--- src/rtl/rx_pkg.sv ---
// Shared types and constants for the serial receive controller.
// Contents: FSM state enum, serial line levels, default data width.
// No logic; imported by the controller, its interface and sub-modules.
package rx_pkg;

  typedef enum logic [1:0] {
    IDLE   = 2'd0,
    DATA   = 2'd1,
    PARITY = 2'd2,
    STOP   = 2'd3
  } rx_state_t;

  localparam logic START_LEVEL       = 1'b0;
  localparam logic STOP_LEVEL        = 1'b1;
  localparam int   DEFAULT_DATA_BITS = 8;

endpackage

--- src/rtl/serial_rx_controller_if.sv ---
// Received-byte output slot: byte, valid flag and consumer ready.
// master = controller (drives DataOut/DataValid), slave = consumer (drives DataReady).
// Transfer occurs on any cycle with DataValid & DataReady.
interface serial_rx_controller_if #(
  parameter int DATA_BITS = rx_pkg::DEFAULT_DATA_BITS
);

  logic [DATA_BITS-1:0] DataOut;
  logic                 DataValid;
  logic                 DataReady;

  modport master (
    output DataOut,
    output DataValid,
    input  DataReady
  );

  modport slave (
    input  DataOut,
    input  DataValid,
    output DataReady
  );

endinterface

--- src/rtl/rx_shift_reg.sv ---
// Right-shifting deserialiser: serial_in enters at the MSB so the first bit lands in bit 0.
// Ports: clk, clear (synchronous zero), shift_en, serial_in, data (parallel out); 1-cycle latency.
// No backpressure; shifts whenever shift_en is high.
module rx_shift_reg #(
  parameter int DATA_BITS = rx_pkg::DEFAULT_DATA_BITS
) (
  input  logic                 clk,
  input  logic                 clear,
  input  logic                 shift_en,
  input  logic                 serial_in,
  output logic [DATA_BITS-1:0] data
);

  generate
    if (DATA_BITS == 1) begin : g_single
      always_ff @(posedge clk) begin
        if (clear)         data <= '0;
        else if (shift_en) data <= serial_in;
      end
    end else begin : g_multi
      always_ff @(posedge clk) begin
        if (clear)         data <= '0;
        else if (shift_en) data <= {serial_in, data[DATA_BITS-1:1]};
      end
    end
  endgenerate

endmodule

--- src/rtl/serial_rx_controller.sv ---
// Frame controller for the serial receive path: start detect, LSB-first data shift, stop check,
// single-entry output slot. Data valid 1 cycle after the stop sample; error pulses are registered.
// A full, unaccepted slot drops the new frame and pulses Overrun. Optional parity: RX_PARITY_EN.
// Ports: clk/reset (sync, active high), SerialIn/BitValid sample strobe, Count from the bit counter,
// ClearCounter/IncCounter to it, FramingError/Overrun (+ParityError) pulses, bus = output slot.
module serial_rx_controller
  import rx_pkg::*;
#(
  parameter int DATA_BITS = DEFAULT_DATA_BITS
) (
  input  logic       clk,
  input  logic       reset,
  input  logic       SerialIn,
  input  logic       BitValid,
  input  logic [7:0] Count,
  output logic       ClearCounter,
  output logic       IncCounter,
  output logic       FramingError,
  output logic       Overrun,
`ifdef RX_PARITY_EN
  output logic       ParityError,
`endif
  serial_rx_controller_if.master bus
);

  // Count lags IncCounter by one cycle, so the last data bit is seen with Count == DATA_BITS-1.
  localparam logic [7:0] LAST_COUNT = 8'(DATA_BITS - 1);

  rx_state_t            state, next_state;
  logic [DATA_BITS-1:0] shift_data;
  logic [DATA_BITS-1:0] data_out_q;
  logic                 data_valid_q;
  logic                 shift_en;
  logic                 frame_done;
  logic                 stop_ok;
  logic                 slot_free;
  logic                 parity_ok;
  logic                 load;

  rx_shift_reg #(.DATA_BITS(DATA_BITS)) u_shift (
    .clk       (clk),
    .clear     (reset),
    .shift_en  (shift_en),
    .serial_in (SerialIn),
    .data      (shift_data)
  );

  always_ff @(posedge clk) begin
    if (reset) state <= IDLE;
    else       state <= next_state;
  end

  always_comb begin
    next_state   = state;
    ClearCounter = 1'b0;
    IncCounter   = 1'b0;
    shift_en     = 1'b0;
    case (state)
      IDLE: begin
        ClearCounter = 1'b1;
        if (BitValid && SerialIn == START_LEVEL) next_state = DATA;
      end
      DATA: begin
        if (BitValid) begin
          IncCounter = 1'b1;
          shift_en   = 1'b1;
`ifdef RX_PARITY_EN
          if (Count == LAST_COUNT) next_state = PARITY;
`else
          if (Count == LAST_COUNT) next_state = STOP;
`endif
        end
      end
      PARITY: begin
`ifdef RX_PARITY_EN
        if (BitValid) next_state = STOP;
`else
        next_state = IDLE;
`endif
      end
      STOP: begin
        if (BitValid) next_state = IDLE;
      end
      default: next_state = IDLE;
    endcase
  end

`ifdef RX_PARITY_EN
  // Even parity: data bits plus the parity bit must XOR to zero.
  always_ff @(posedge clk) begin
    if (reset)                           parity_ok <= 1'b1;
    else if (state == PARITY && BitValid) parity_ok <= ~^{shift_data, SerialIn};
  end
`else
  assign parity_ok = 1'b1;
`endif

  assign frame_done = (state == STOP) && BitValid;
  assign stop_ok    = (SerialIn == STOP_LEVEL);
  // A handshake in the completing cycle frees the slot for the new byte.
  assign slot_free  = !data_valid_q || bus.DataReady;
  assign load       = frame_done && stop_ok && parity_ok && slot_free;

  always_ff @(posedge clk) begin
    if (reset) begin
      data_out_q   <= '0;
      data_valid_q <= 1'b0;
      FramingError <= 1'b0;
      Overrun      <= 1'b0;
    end else begin
      FramingError <= frame_done && !stop_ok;
      Overrun      <= frame_done && stop_ok && parity_ok && !slot_free;
      if (load) begin
        data_out_q   <= shift_data;
        data_valid_q <= 1'b1;
      end else if (data_valid_q && bus.DataReady) begin
        data_valid_q <= 1'b0;
      end
    end
  end

`ifdef RX_PARITY_EN
  always_ff @(posedge clk) begin
    if (reset) ParityError <= 1'b0;
    else       ParityError <= frame_done && stop_ok && !parity_ok;
  end
`endif

  assign bus.DataOut   = data_out_q;
  assign bus.DataValid = data_valid_q;

endmodule
--- src/flat_wrapper.sv ---
// flat-port wrapper written by rule: the top's interface ports become plain ports
module serial_rx_controller_flat import rx_pkg::*;
#(
  parameter int DATA_BITS = DEFAULT_DATA_BITS
)
  (clk, reset, SerialIn, BitValid, Count, ClearCounter, IncCounter, FramingError, Overrun, bus_DataOut, bus_DataValid, bus_DataReady);
  serial_rx_controller_if #(.DATA_BITS(DATA_BITS)) bus_i ();
  input  logic clk;
  input  logic reset;
  input  logic SerialIn;
  input  logic BitValid;
  input  logic [7:0] Count;
  output logic ClearCounter;
  output logic IncCounter;
  output logic FramingError;
  output logic Overrun;
  output wire logic [$bits(bus_i.DataOut)-1:0] bus_DataOut;
  output wire logic [$bits(bus_i.DataValid)-1:0] bus_DataValid;
  input wire logic [$bits(bus_i.DataReady)-1:0] bus_DataReady;
  assign bus_DataOut = bus_i.DataOut;
  assign bus_DataValid = bus_i.DataValid;
  assign bus_i.DataReady = bus_DataReady;
  serial_rx_controller #(.DATA_BITS(DATA_BITS)) u_core (.clk(clk), .reset(reset), .SerialIn(SerialIn), .BitValid(BitValid), .Count(Count), .ClearCounter(ClearCounter), .IncCounter(IncCounter), .FramingError(FramingError), .Overrun(Overrun), .bus(bus_i));
endmodule
--- config.mk ---
export PLATFORM = ihp-sg13g2
export DESIGN_NAME = serial_rx_controller_flat
export DESIGN_NICKNAME = d
export VERILOG_FILES = /design/src/rtl/rx_pkg.sv /design/src/rtl/serial_rx_controller_if.sv /design/src/rtl/rx_shift_reg.sv /design/src/rtl/serial_rx_controller.sv /design/src/flat_wrapper.sv
export SDC_FILE = /design/constraint.sdc
export NUM_CORES = 1
export LEC_CHECK = 0
export ABC_AREA = 0
export BUFFER_PORTS_ARGS = -buffer_cell sg13g2_buf_2
export CORE_AREA = 18 18 81 84
export DETAILED_ROUTE_END_ITERATION = 10
export DIE_AREA = 0 0 99 102
export PLACE_DENSITY = 0.71
export SLEW_MARGIN = 40
export SYNTH_ARGS = -nofsm -noshare
export SYNTH_HDL_FRONTEND = slang
export SYNTH_SLANG_ARGS = --single-unit
export TNS_END_PERCENT = 20
--- constraint.sdc ---
create_clock -name clk -period 1.78 [get_ports clk]
set_clock_uncertainty 0.05 [all_clocks]
set_input_delay 0.089 -clock clk [delete_from_list [all_inputs] [get_ports clk]]
set_output_delay 0.089 -clock clk [all_outputs]
set_load 0.01 [all_outputs]
==> reports/qor.yml, run 1 <==
status: "complete, no violations"
synth_comb_area_leader: "simple AND/OR/NAND/NOR gates"
synth_compound_area_frac: 0.0182
synth_warnings: 1
power_leakage_nw: 114
finalSetupViolCount: 0
cts_inserted_buffers: 5
grtUsageTotal: 0.0440
path_cells: "dlygate4sd3_1, buf_2, nand4_1, nor2b_2, mux2_1"
hp-class: "in -> reg"
final_util: 0.564
insertion_delay_ns: 0.20
cts.path.max_buffers: 2
antenna_cells: 0
antenna_found_initial: 0
rsz0062_at_grt: "no"
drcViolationCount: 0
ys_seq_area_frac: 0.573
start_kind: "input pin"
fin_nets: 155
grt_max_degree: 9
vias: 673
grt_pass1_wl_um: 4830
hold_viol_final: 0
critPathMaxFanout: 8
fmax_ghz: 0.875
drt_pass1_iterations: 4
wirelength_um: 2780
ctsHoldBuffers: 3
cts.sinks: 21
drv_fanout: 0
finalCriticalPeriod_ns: 1.14
rows: 17
pin_count: 26
final_area_um2: 2260
numPlacedInstances: 132
first_global_vias: 781
detail_route.vias_per_cell: 4.71
fin_ws_ns: 0.637
finalCritPeriodShare: 0.642
p_per_area_nw_per_um2: 370
tapCellCount: 0
synth-seq-cells: 21
area_growth_pct: 25.9
io_buffer_count: 25
die_area_um2: 10100
placed_area_um2: 2150
cts_max_level: 2
total_power_mw: 0.837
cts_root_buf: "buf_2"
syn_avg_cell_area_um2: 20.6
maxCapViolations: 0
post_drt_wl_per_cell_um: 19.5
cp.arrival_ns: 1.17
initial_core_util: 0.448
die_y_um: 102
coreArea_um2: 4010
ir_worst_vdd_v: 0.00215
maxSlewHeadroom: 0.909
fin_hold_ws_ns: 0.0165
end_kind: "flip-flop"
syn_area_um2: 1800
detailedPlace.worstSlack_ns: 0.705
final_cells: 143
required_ns: 1.81
gp_congestion: 0.545
drive_above_1_share: 0.217
cts.clk_slew.worst_paths_ns: 0.06
drt_iter0_markers: 24
grt-ovfl-total: 0
cts.repair.resized: 0
ant_nets: 0
setup_tns_ns: 0
synth_cell_type_count: 19
critical_path.max_stage_delay_ns: 0.35
synth_cells: 87
slew_violations: 0
critPathSlowestCell: "dlygate4sd3_1"
yosys.area_share.simple: 0.207
synth_xor_area_frac: 0
tightest_slew_ns: 0.229
worstSetupPathType: "in -> reg"
cts_setup_buffers: 0
synthMuxAreaShare: 0.162
die_w_um: 99
cts_tree: "built"
-- report_power, final --
group / switching (mW) / total (mW) / internal, mW
Combinational: 0.0193 / 0.0391 / 0.0198
Sequential: 0.00149 / 0.637 / 0.635
Clock: 0.100 / 0.161 / 0.0611
-- final cells by class --
| cell class | count | area, µm² |
|---|---|---|
| Inverter | 2 | 10.9 |
| Clock inverter | 3 | 16.3 |
| Sequential cell | 21 | 1030 |
| Fill cell | 242 | 1750 |
| Clock buffer | 5 | 45.4 |
| Timing Repair Buffer | 33 | 312 |
| Tie cell | 21 | 152 |
| Multi-Input combinational cell | 58 | 695 |
-- flip-flops by register name, summed over array words and instances, names as in the netlist --
| signal | count |
|---|---|
| u_core.u_shift.data | 8 |
| u_core.Overrun | 1 |
| u_core.FramingError | 1 |
| u_core.bus.DataOut | 8 |
| u_core.state | 2 |
| u_core.bus.DataValid | 1 |
-- path summary, 6_finish.rpt --
kind	slack [ns]	from	endpoint	depth (start not counted)
max reg2reg	0.69	u_core.state[1]	u_core.bus.DataOut[3]	3
min reg2reg	0.27	u_core.bus.DataValid	u_core.Overrun	2
min	0.02	Count[0]	u_core.state[1]	3
max	0.64	SerialIn	u_core.bus.DataOut[3]	5
-- placed cells by master (no fill, tap or decap), drive strengths merged --
master | Yosys | final
nand4 | 2 | 2
mux2 | 16 | 16
tiehi | 1 | 21
nor2b | 27 | 27
dfrbpq | 21 | 21
nor2 | 1 | 1
nor3 | 2 | 2
buf | 5 | 35
nand2b | 2 | 2
nand3 | 1 | 1
nand3b | 3 | 3
a21oi | 1 | 1
a221oi | 1 | 1
o21ai | 1 | 1
dlygate4sd3 | 0 | 3
inv | 2 | 5
nor4 | 1 | 1
-- metal layers --
metal / GRT usage / routed length (µm) / vias up
Metal3: 0.0628 / 1090 / 0
Metal2: 0.119 / 1690 / 274
Metal4: 0 / 0 / 0
Metal5: 0 / 0 / -
Metal1: - / - / 399
-- critical path: cells and delay by family --
family	cells	cell delay (ns)
AND/OR/NAND/NOR	2	0.44
buffers and inverters	2	0.44
multiplexers	1	0.22
-- synthesized netlist by cell type --
cell	count	area, µm²
nor2b_1	26	236
dfrbpq_1	21	1030
mux2_1	16	290
buf_1	3	21.8
nand3b_1	3	38.1
inv_1	2	10.9
nand2b_1	2	18.1
nand4_1	2	21.8
nor3_1	2	18.1
a21oi_1	1	9.07
a221oi_1	1	14.5
buf_2	1	9.07
buf_8	1	23.6
nand3_1	1	9.07
nor2_1	1	7.26
nor2b_2	1	12.7
nor4_1	1	10.9
o21ai_1	1	9.07
tiehi	1	7.26
-- cells by family after synthesis --
group                  count (synthesis)
AND/OR/NAND/NOR                       39
buffers and inverters                  7
multiplexers                          16
other                                  1
flip-flops                            21
AO/OA/AOI/OAI                          3
No activity file was read; power rests on OpenSTA's default activity.
==> run 2: changes to the inputs <==
==> constraint.sdc (replaced) <==
create_clock -name clk -period 1.15 [get_ports clk]
set_clock_uncertainty 0.05 [all_clocks]
set_input_delay 0.0575 -clock clk [delete_from_list [all_inputs] [get_ports clk]]
set_output_delay 0.0575 -clock clk [all_outputs]
set_load 0.01 [all_outputs]
==> reports/qor.yml, run 2 (synthesis gave the netlist of run 1 again) <==
status: "complete, no violations"
grt_max_degree: 9
fin_nets: 159
vias: 696
maxSlewHeadroom: 0.920
cts_max_level: 2
pin_count: 26
post_drt_wl_per_cell_um: 19.2
ir_worst_vdd_v: 0.00238
initial_core_util: 0.448
r2r_start: "u_core.state[1]"
r2r_cells: 4
hold_viol_final: 0
tightest_slew_ns: 0.202
finalCriticalPeriod_ns: 1.06
fmax_ghz: 0.940
rsz0062_at_grt: "no"
power_frac_comb: 0.052
clockPowerShare: 0.192
die_area_um2: 10100
layout_common_cells: "buf_2 (31), nor2b_1 (26), dfrbpq_1 (21), tiehi (21), mux2_1 (16)"
finalSetupViolCount: 0
io_buffer_count: 25
hold_start: "Count[7]"
grt_pass1_wl_um: 4650
drt_iter0_markers: 44
rows: 17
fillCellCount: 220
antenna_cells: 0
die_y_um: 102
maxCapViolations: 0
drive_above_1_share: 0.224
ant_nets: 0
drt_pass1_iterations: 2
first_global_vias: 744
antenna_found_initial: 0
worstSetupPathType: "in -> reg"
cts.clk_slew.worst_paths_ns: 0.07
required_ns: 1.18
cts.sinks: 21
grtUsageTotal: 0.0424
end_kind: "flip-flop"
cts_tree: "built"
drcViolationCount: 0
hp-class: "in -> reg"
cts_root_buf: "buf_2"
wirelength_um: 2820
intPower_mw: 1.12
area_growth_pct: 30.5
gp_congestion: 0.550
hold-path-cell-count: 4
cts.path.max_buffers: 2
grt-ovfl-total: 0
cp.arrival_ns: 1.09
power_switching_mw: 0.188
fin_hold_ws_ns: 0.0220
hpwl_um: 2190
setup_tns_ns: 0
reg2reg_to: "u_core.bus.DataOut[5]"
p_per_area_nw_per_um2: 556
finalCritPeriodShare: 0.926
start_kind: "input pin"
critPathMaxFanout: 8
final_common_cell: "buf_2"
worstSetupStartpoint: "BitValid"
tapCellCount: 0
die_w_um: 99
power_leakage_nw: 116
slew_violations: 0
p_seq_frac: 0.756
detail_route.vias_per_cell: 4.73
drv_fanout: 0
cts_inserted_buffers: 5
r2r_slack_ns: 0.13
whs_endpoint: "u_core.state[1]"
netSwitchingFraction: 0.144
coreArea_um2: 4010
insertion_delay_ns: 0.19
[run 2: power groups by stage]
stage          clock network [mW]  logic (mW)  registers (mW)
6_report                    0.250      0.0676           0.986
5_1_grt                     0.291      0.0746           0.982
4_1_cts                     0.256      0.0626           0.985
3_5_place_dp                    0      0.0545            1.00
3_3_place_gp                    0      0.0536            1.00
2_1_floorplan                   0      0.0326            1.00
[run 2: routing by layer]
metal / global-route usage / wire [µm]
Metal2: 0.118 / 1740
Metal3: 0.0580 / 1070
Metal4: 0 / 12
Metal5: 0 / 0
[run 2: worst max-delay path by stage]
stage | endpoint | slack, ns | cells after the start
2_1_floorplan | u_core.bus.DataOut[0] | 0.25 | 4
3_3_place_gp | u_core.bus.DataOut[2] | 0.10 | 3
3_5_place_dp | u_core.bus.DataOut[5] | 0.05 | 3
4_1_cts | u_core.bus.DataOut[5] | 0.02 | 3
5_1_grt | IncCounter | 0.04 | 6
6_report | u_core.bus.DataOut[5] | 0.09 | 6
[run 2: what timing repair did]
item / in CTS / in global routing
hold buffers: 5 / 2
setup endpoints to repair: 0 / 9
hold endpoints to repair: 4 / 2
gates resized for setup: 0 / 1
setup buffers: 0 / 1
[run 2: critical path, stage by stage]
cell	delay, ns
dlygate4sd3_1	0.34
buf_2	0.11
nand4_1	0.21
nor2b_2	0.10
buf_8	0.11
mux2_1	0.16
[run 2: area by class of cell]
cell class	instances	area (µm²)	share of cell area
clock buffers	5	45.4	0.0193
clock inverters	3	16.3	0.00697
inverters	2	10.9	0.00464
multi-input cells	58	695	0.296
flip-flops and latches	21	1030	0.439
tie cells	21	152	0.0650
repair buffers	37	396	0.169
[run 2: through the flow]
| step | utilization | cells | power [mW] | area, µm² | setup WS [ns] |
|---|---|---|---|---|---|
| 6_report | 0.585 | 147 | 1.30 | 2340 | 0.0856 |
| 5_1_grt | 0.585 | 147 | 1.35 | 2340 | 0.0381 |
| 4_1_cts | 0.570 | 144 | 1.30 | 2290 | 0.0193 |
| 3_5_place_dp | 0.534 | 131 | 1.06 | 2140 | 0.0518 |
| 3_3_place_gp | 0.534 | 131 | 1.06 | 2140 | 0.104 |
| 2_1_floorplan | - | 107 | 1.04 | 1940 | 0.255 |
==> run 3: changes to the inputs <==
--- a/config.mk
+++ b/config.mk
@@ -6,11 +6,11 @@
 export NUM_CORES = 1
 export LEC_CHECK = 0
 export ABC_AREA = 0
-export BUFFER_PORTS_ARGS = -buffer_cell sg13g2_buf_2
 export CORE_AREA = 18 18 81 84
+export CTS_BUF_LIST = sg13g2_buf_8
 export DETAILED_ROUTE_END_ITERATION = 10
 export DIE_AREA = 0 0 99 102
-export PLACE_DENSITY = 0.71
+export DONT_BUFFER_PORTS = 1
 export SLEW_MARGIN = 40
 export SYNTH_ARGS = -nofsm -noshare
 export SYNTH_HDL_FRONTEND = slang
==> reports/qor.yml, run 3 (synthesis gave the netlist of run 1 again) <==
slew_violations: 0
antenna_found_initial: 0
gp_congestion: 0.546
worstSetupPathType: "reg -> reg"
cts.repair.resized: 0
drive_above_1_share: 0.0588
power_frac_comb: 0.028
finalCritPeriodShare: 0.892
numPlacedInstances: 104
required_ns: 1.12
cts_tree: "built"
fmax_ghz: 0.975
ctsHoldBuffers: 6
insertion_delay_ns: 0.14
cts.path.max_buffers: 2
post_drt_wl_per_cell_um: 22.2
grtUsageTotal: 0.0401
hpwl_um: 1850
p_seq_frac: 0.642
grt_pass1_wl_um: 4190
cts_max_level: 2
fin_ws_ns: 0.124
cts_setup_buffers: 0
drt_pass1_iterations: 4
maxSlewHeadroom: 0.917
final_common_cell: "nor2b_1"
netSwitchingFraction: 0.134
fillCellCount: 217
detail_route.vias_per_cell: 5.14
power_leakage_nw: 129
rows: 17
die_area_um2: 10100
hp-class: "in -> reg"
status: "complete, no violations"
final_area_um2: 2140
cts.clk_slew.worst_paths_ns: 0.03
layout_common_cells: "nor2b_1 (26), dfrbpq_1 (21), tiehi (21)"
cp.arrival_ns: 1.00
finalSetupViolCount: 0
r2r_slack_ns: 0.12
p_per_area_nw_per_um2: 724
power_switching_mw: 0.207
io_buffer_count: 0
vias: 612
end_kind: "flip-flop"
tapCellCount: 0
maxCapViolations: 0
setup_tns_ns: 0
intPower_mw: 1.34
cts.sinks: 21
clockPowerShare: 0.330
drv_fanout: 0
fin_nets: 131
hold_viol_final: 0
tightest_slew_ns: 0.208
wirelength_um: 2640
drcViolationCount: 0
grt_max_degree: 20
critPathMaxFanout: 8
coreArea_um2: 4010
finalCriticalPeriod_ns: 1.03
ir_worst_vdd_v: 0.00665
area_growth_pct: 19.3
total_power_mw: 1.55
ant_nets: 0
cts_inserted_buffers: 5
cts_root_buf: "buf_8"
placed_area_um2: 1900
grt-ovfl-total: 0
antenna_cells: 0
die_w_um: 99
drt_iter0_markers: 15
die_y_um: 102
pin_count: 26
initial_core_util: 0.448
first_global_vias: 649
detailedPlace.worstSlack_ns: 0.124
start_kind: "flip-flop"
rsz0062_at_grt: "no"
final_cells: 119
run 3: final cells by class:
class                      count  area [µm²]  area share
tie                           21         152      0.0711
timing repair buffer           9         122      0.0567
clock buffer                   5         118      0.0550
inverter                       2        10.9     0.00508
sequential                    21        1030       0.480
multi-input combinational     58         695       0.324
clock inverter                 3        16.3     0.00762
run 3: power groups by stage:
stage | clock network [mW] | registers [mW] | logic, mW
2_1_floorplan | 0 | 1.00 | 0.0326
3_3_place_gp | 0 | 1.00 | 0.0268
3_5_place_dp | 0 | 1.00 | 0.0272
4_1_cts | 0.527 | 0.996 | 0.0416
5_1_grt | 0.560 | 0.996 | 0.0477
6_report | 0.512 | 0.996 | 0.0431
run 3: path summary, 6_finish.rpt:
path | startpoint | to | cells past startpoint
hold / removal | Count[3] | u_core.state[1] | 2
setup reg to reg | u_core.state[1] | u_core.bus.DataOut[6] | 4
hold reg to reg | u_core.bus.DataValid | u_core.Overrun | 2
setup / recovery | u_core.state[1] | u_core.bus.DataOut[6] | 4
run 3: per-stage QoR:
step / hold slack, ns / utilization
6_report: 0.0101 / 0.534
5_1_grt: 0.00905 / 0.534
4_1_cts: 0.00378 / 0.533
3_5_place_dp: 0.0689 / 0.475
3_3_place_gp: 0.0698 / 0.475
2_1_floorplan: 0.0661 / -
run 3: critical path, cell delays in order (launching register included):
cell,delay (ns)
dfrbpq_1,0.23
nand4_1,0.22
nor2b_2,0.07
buf_2,0.15
mux2_1,0.18
run 3: layer usage:
metal,wire [µm],part of all wire,vias up,GRT usage
Metal1,-,-,351,-
Metal2,1520,0.57,256,0.102
Metal3,1110,0.42,5,0.0617
Metal4,12,0.0045,0,0
Metal5,0,0,-,0
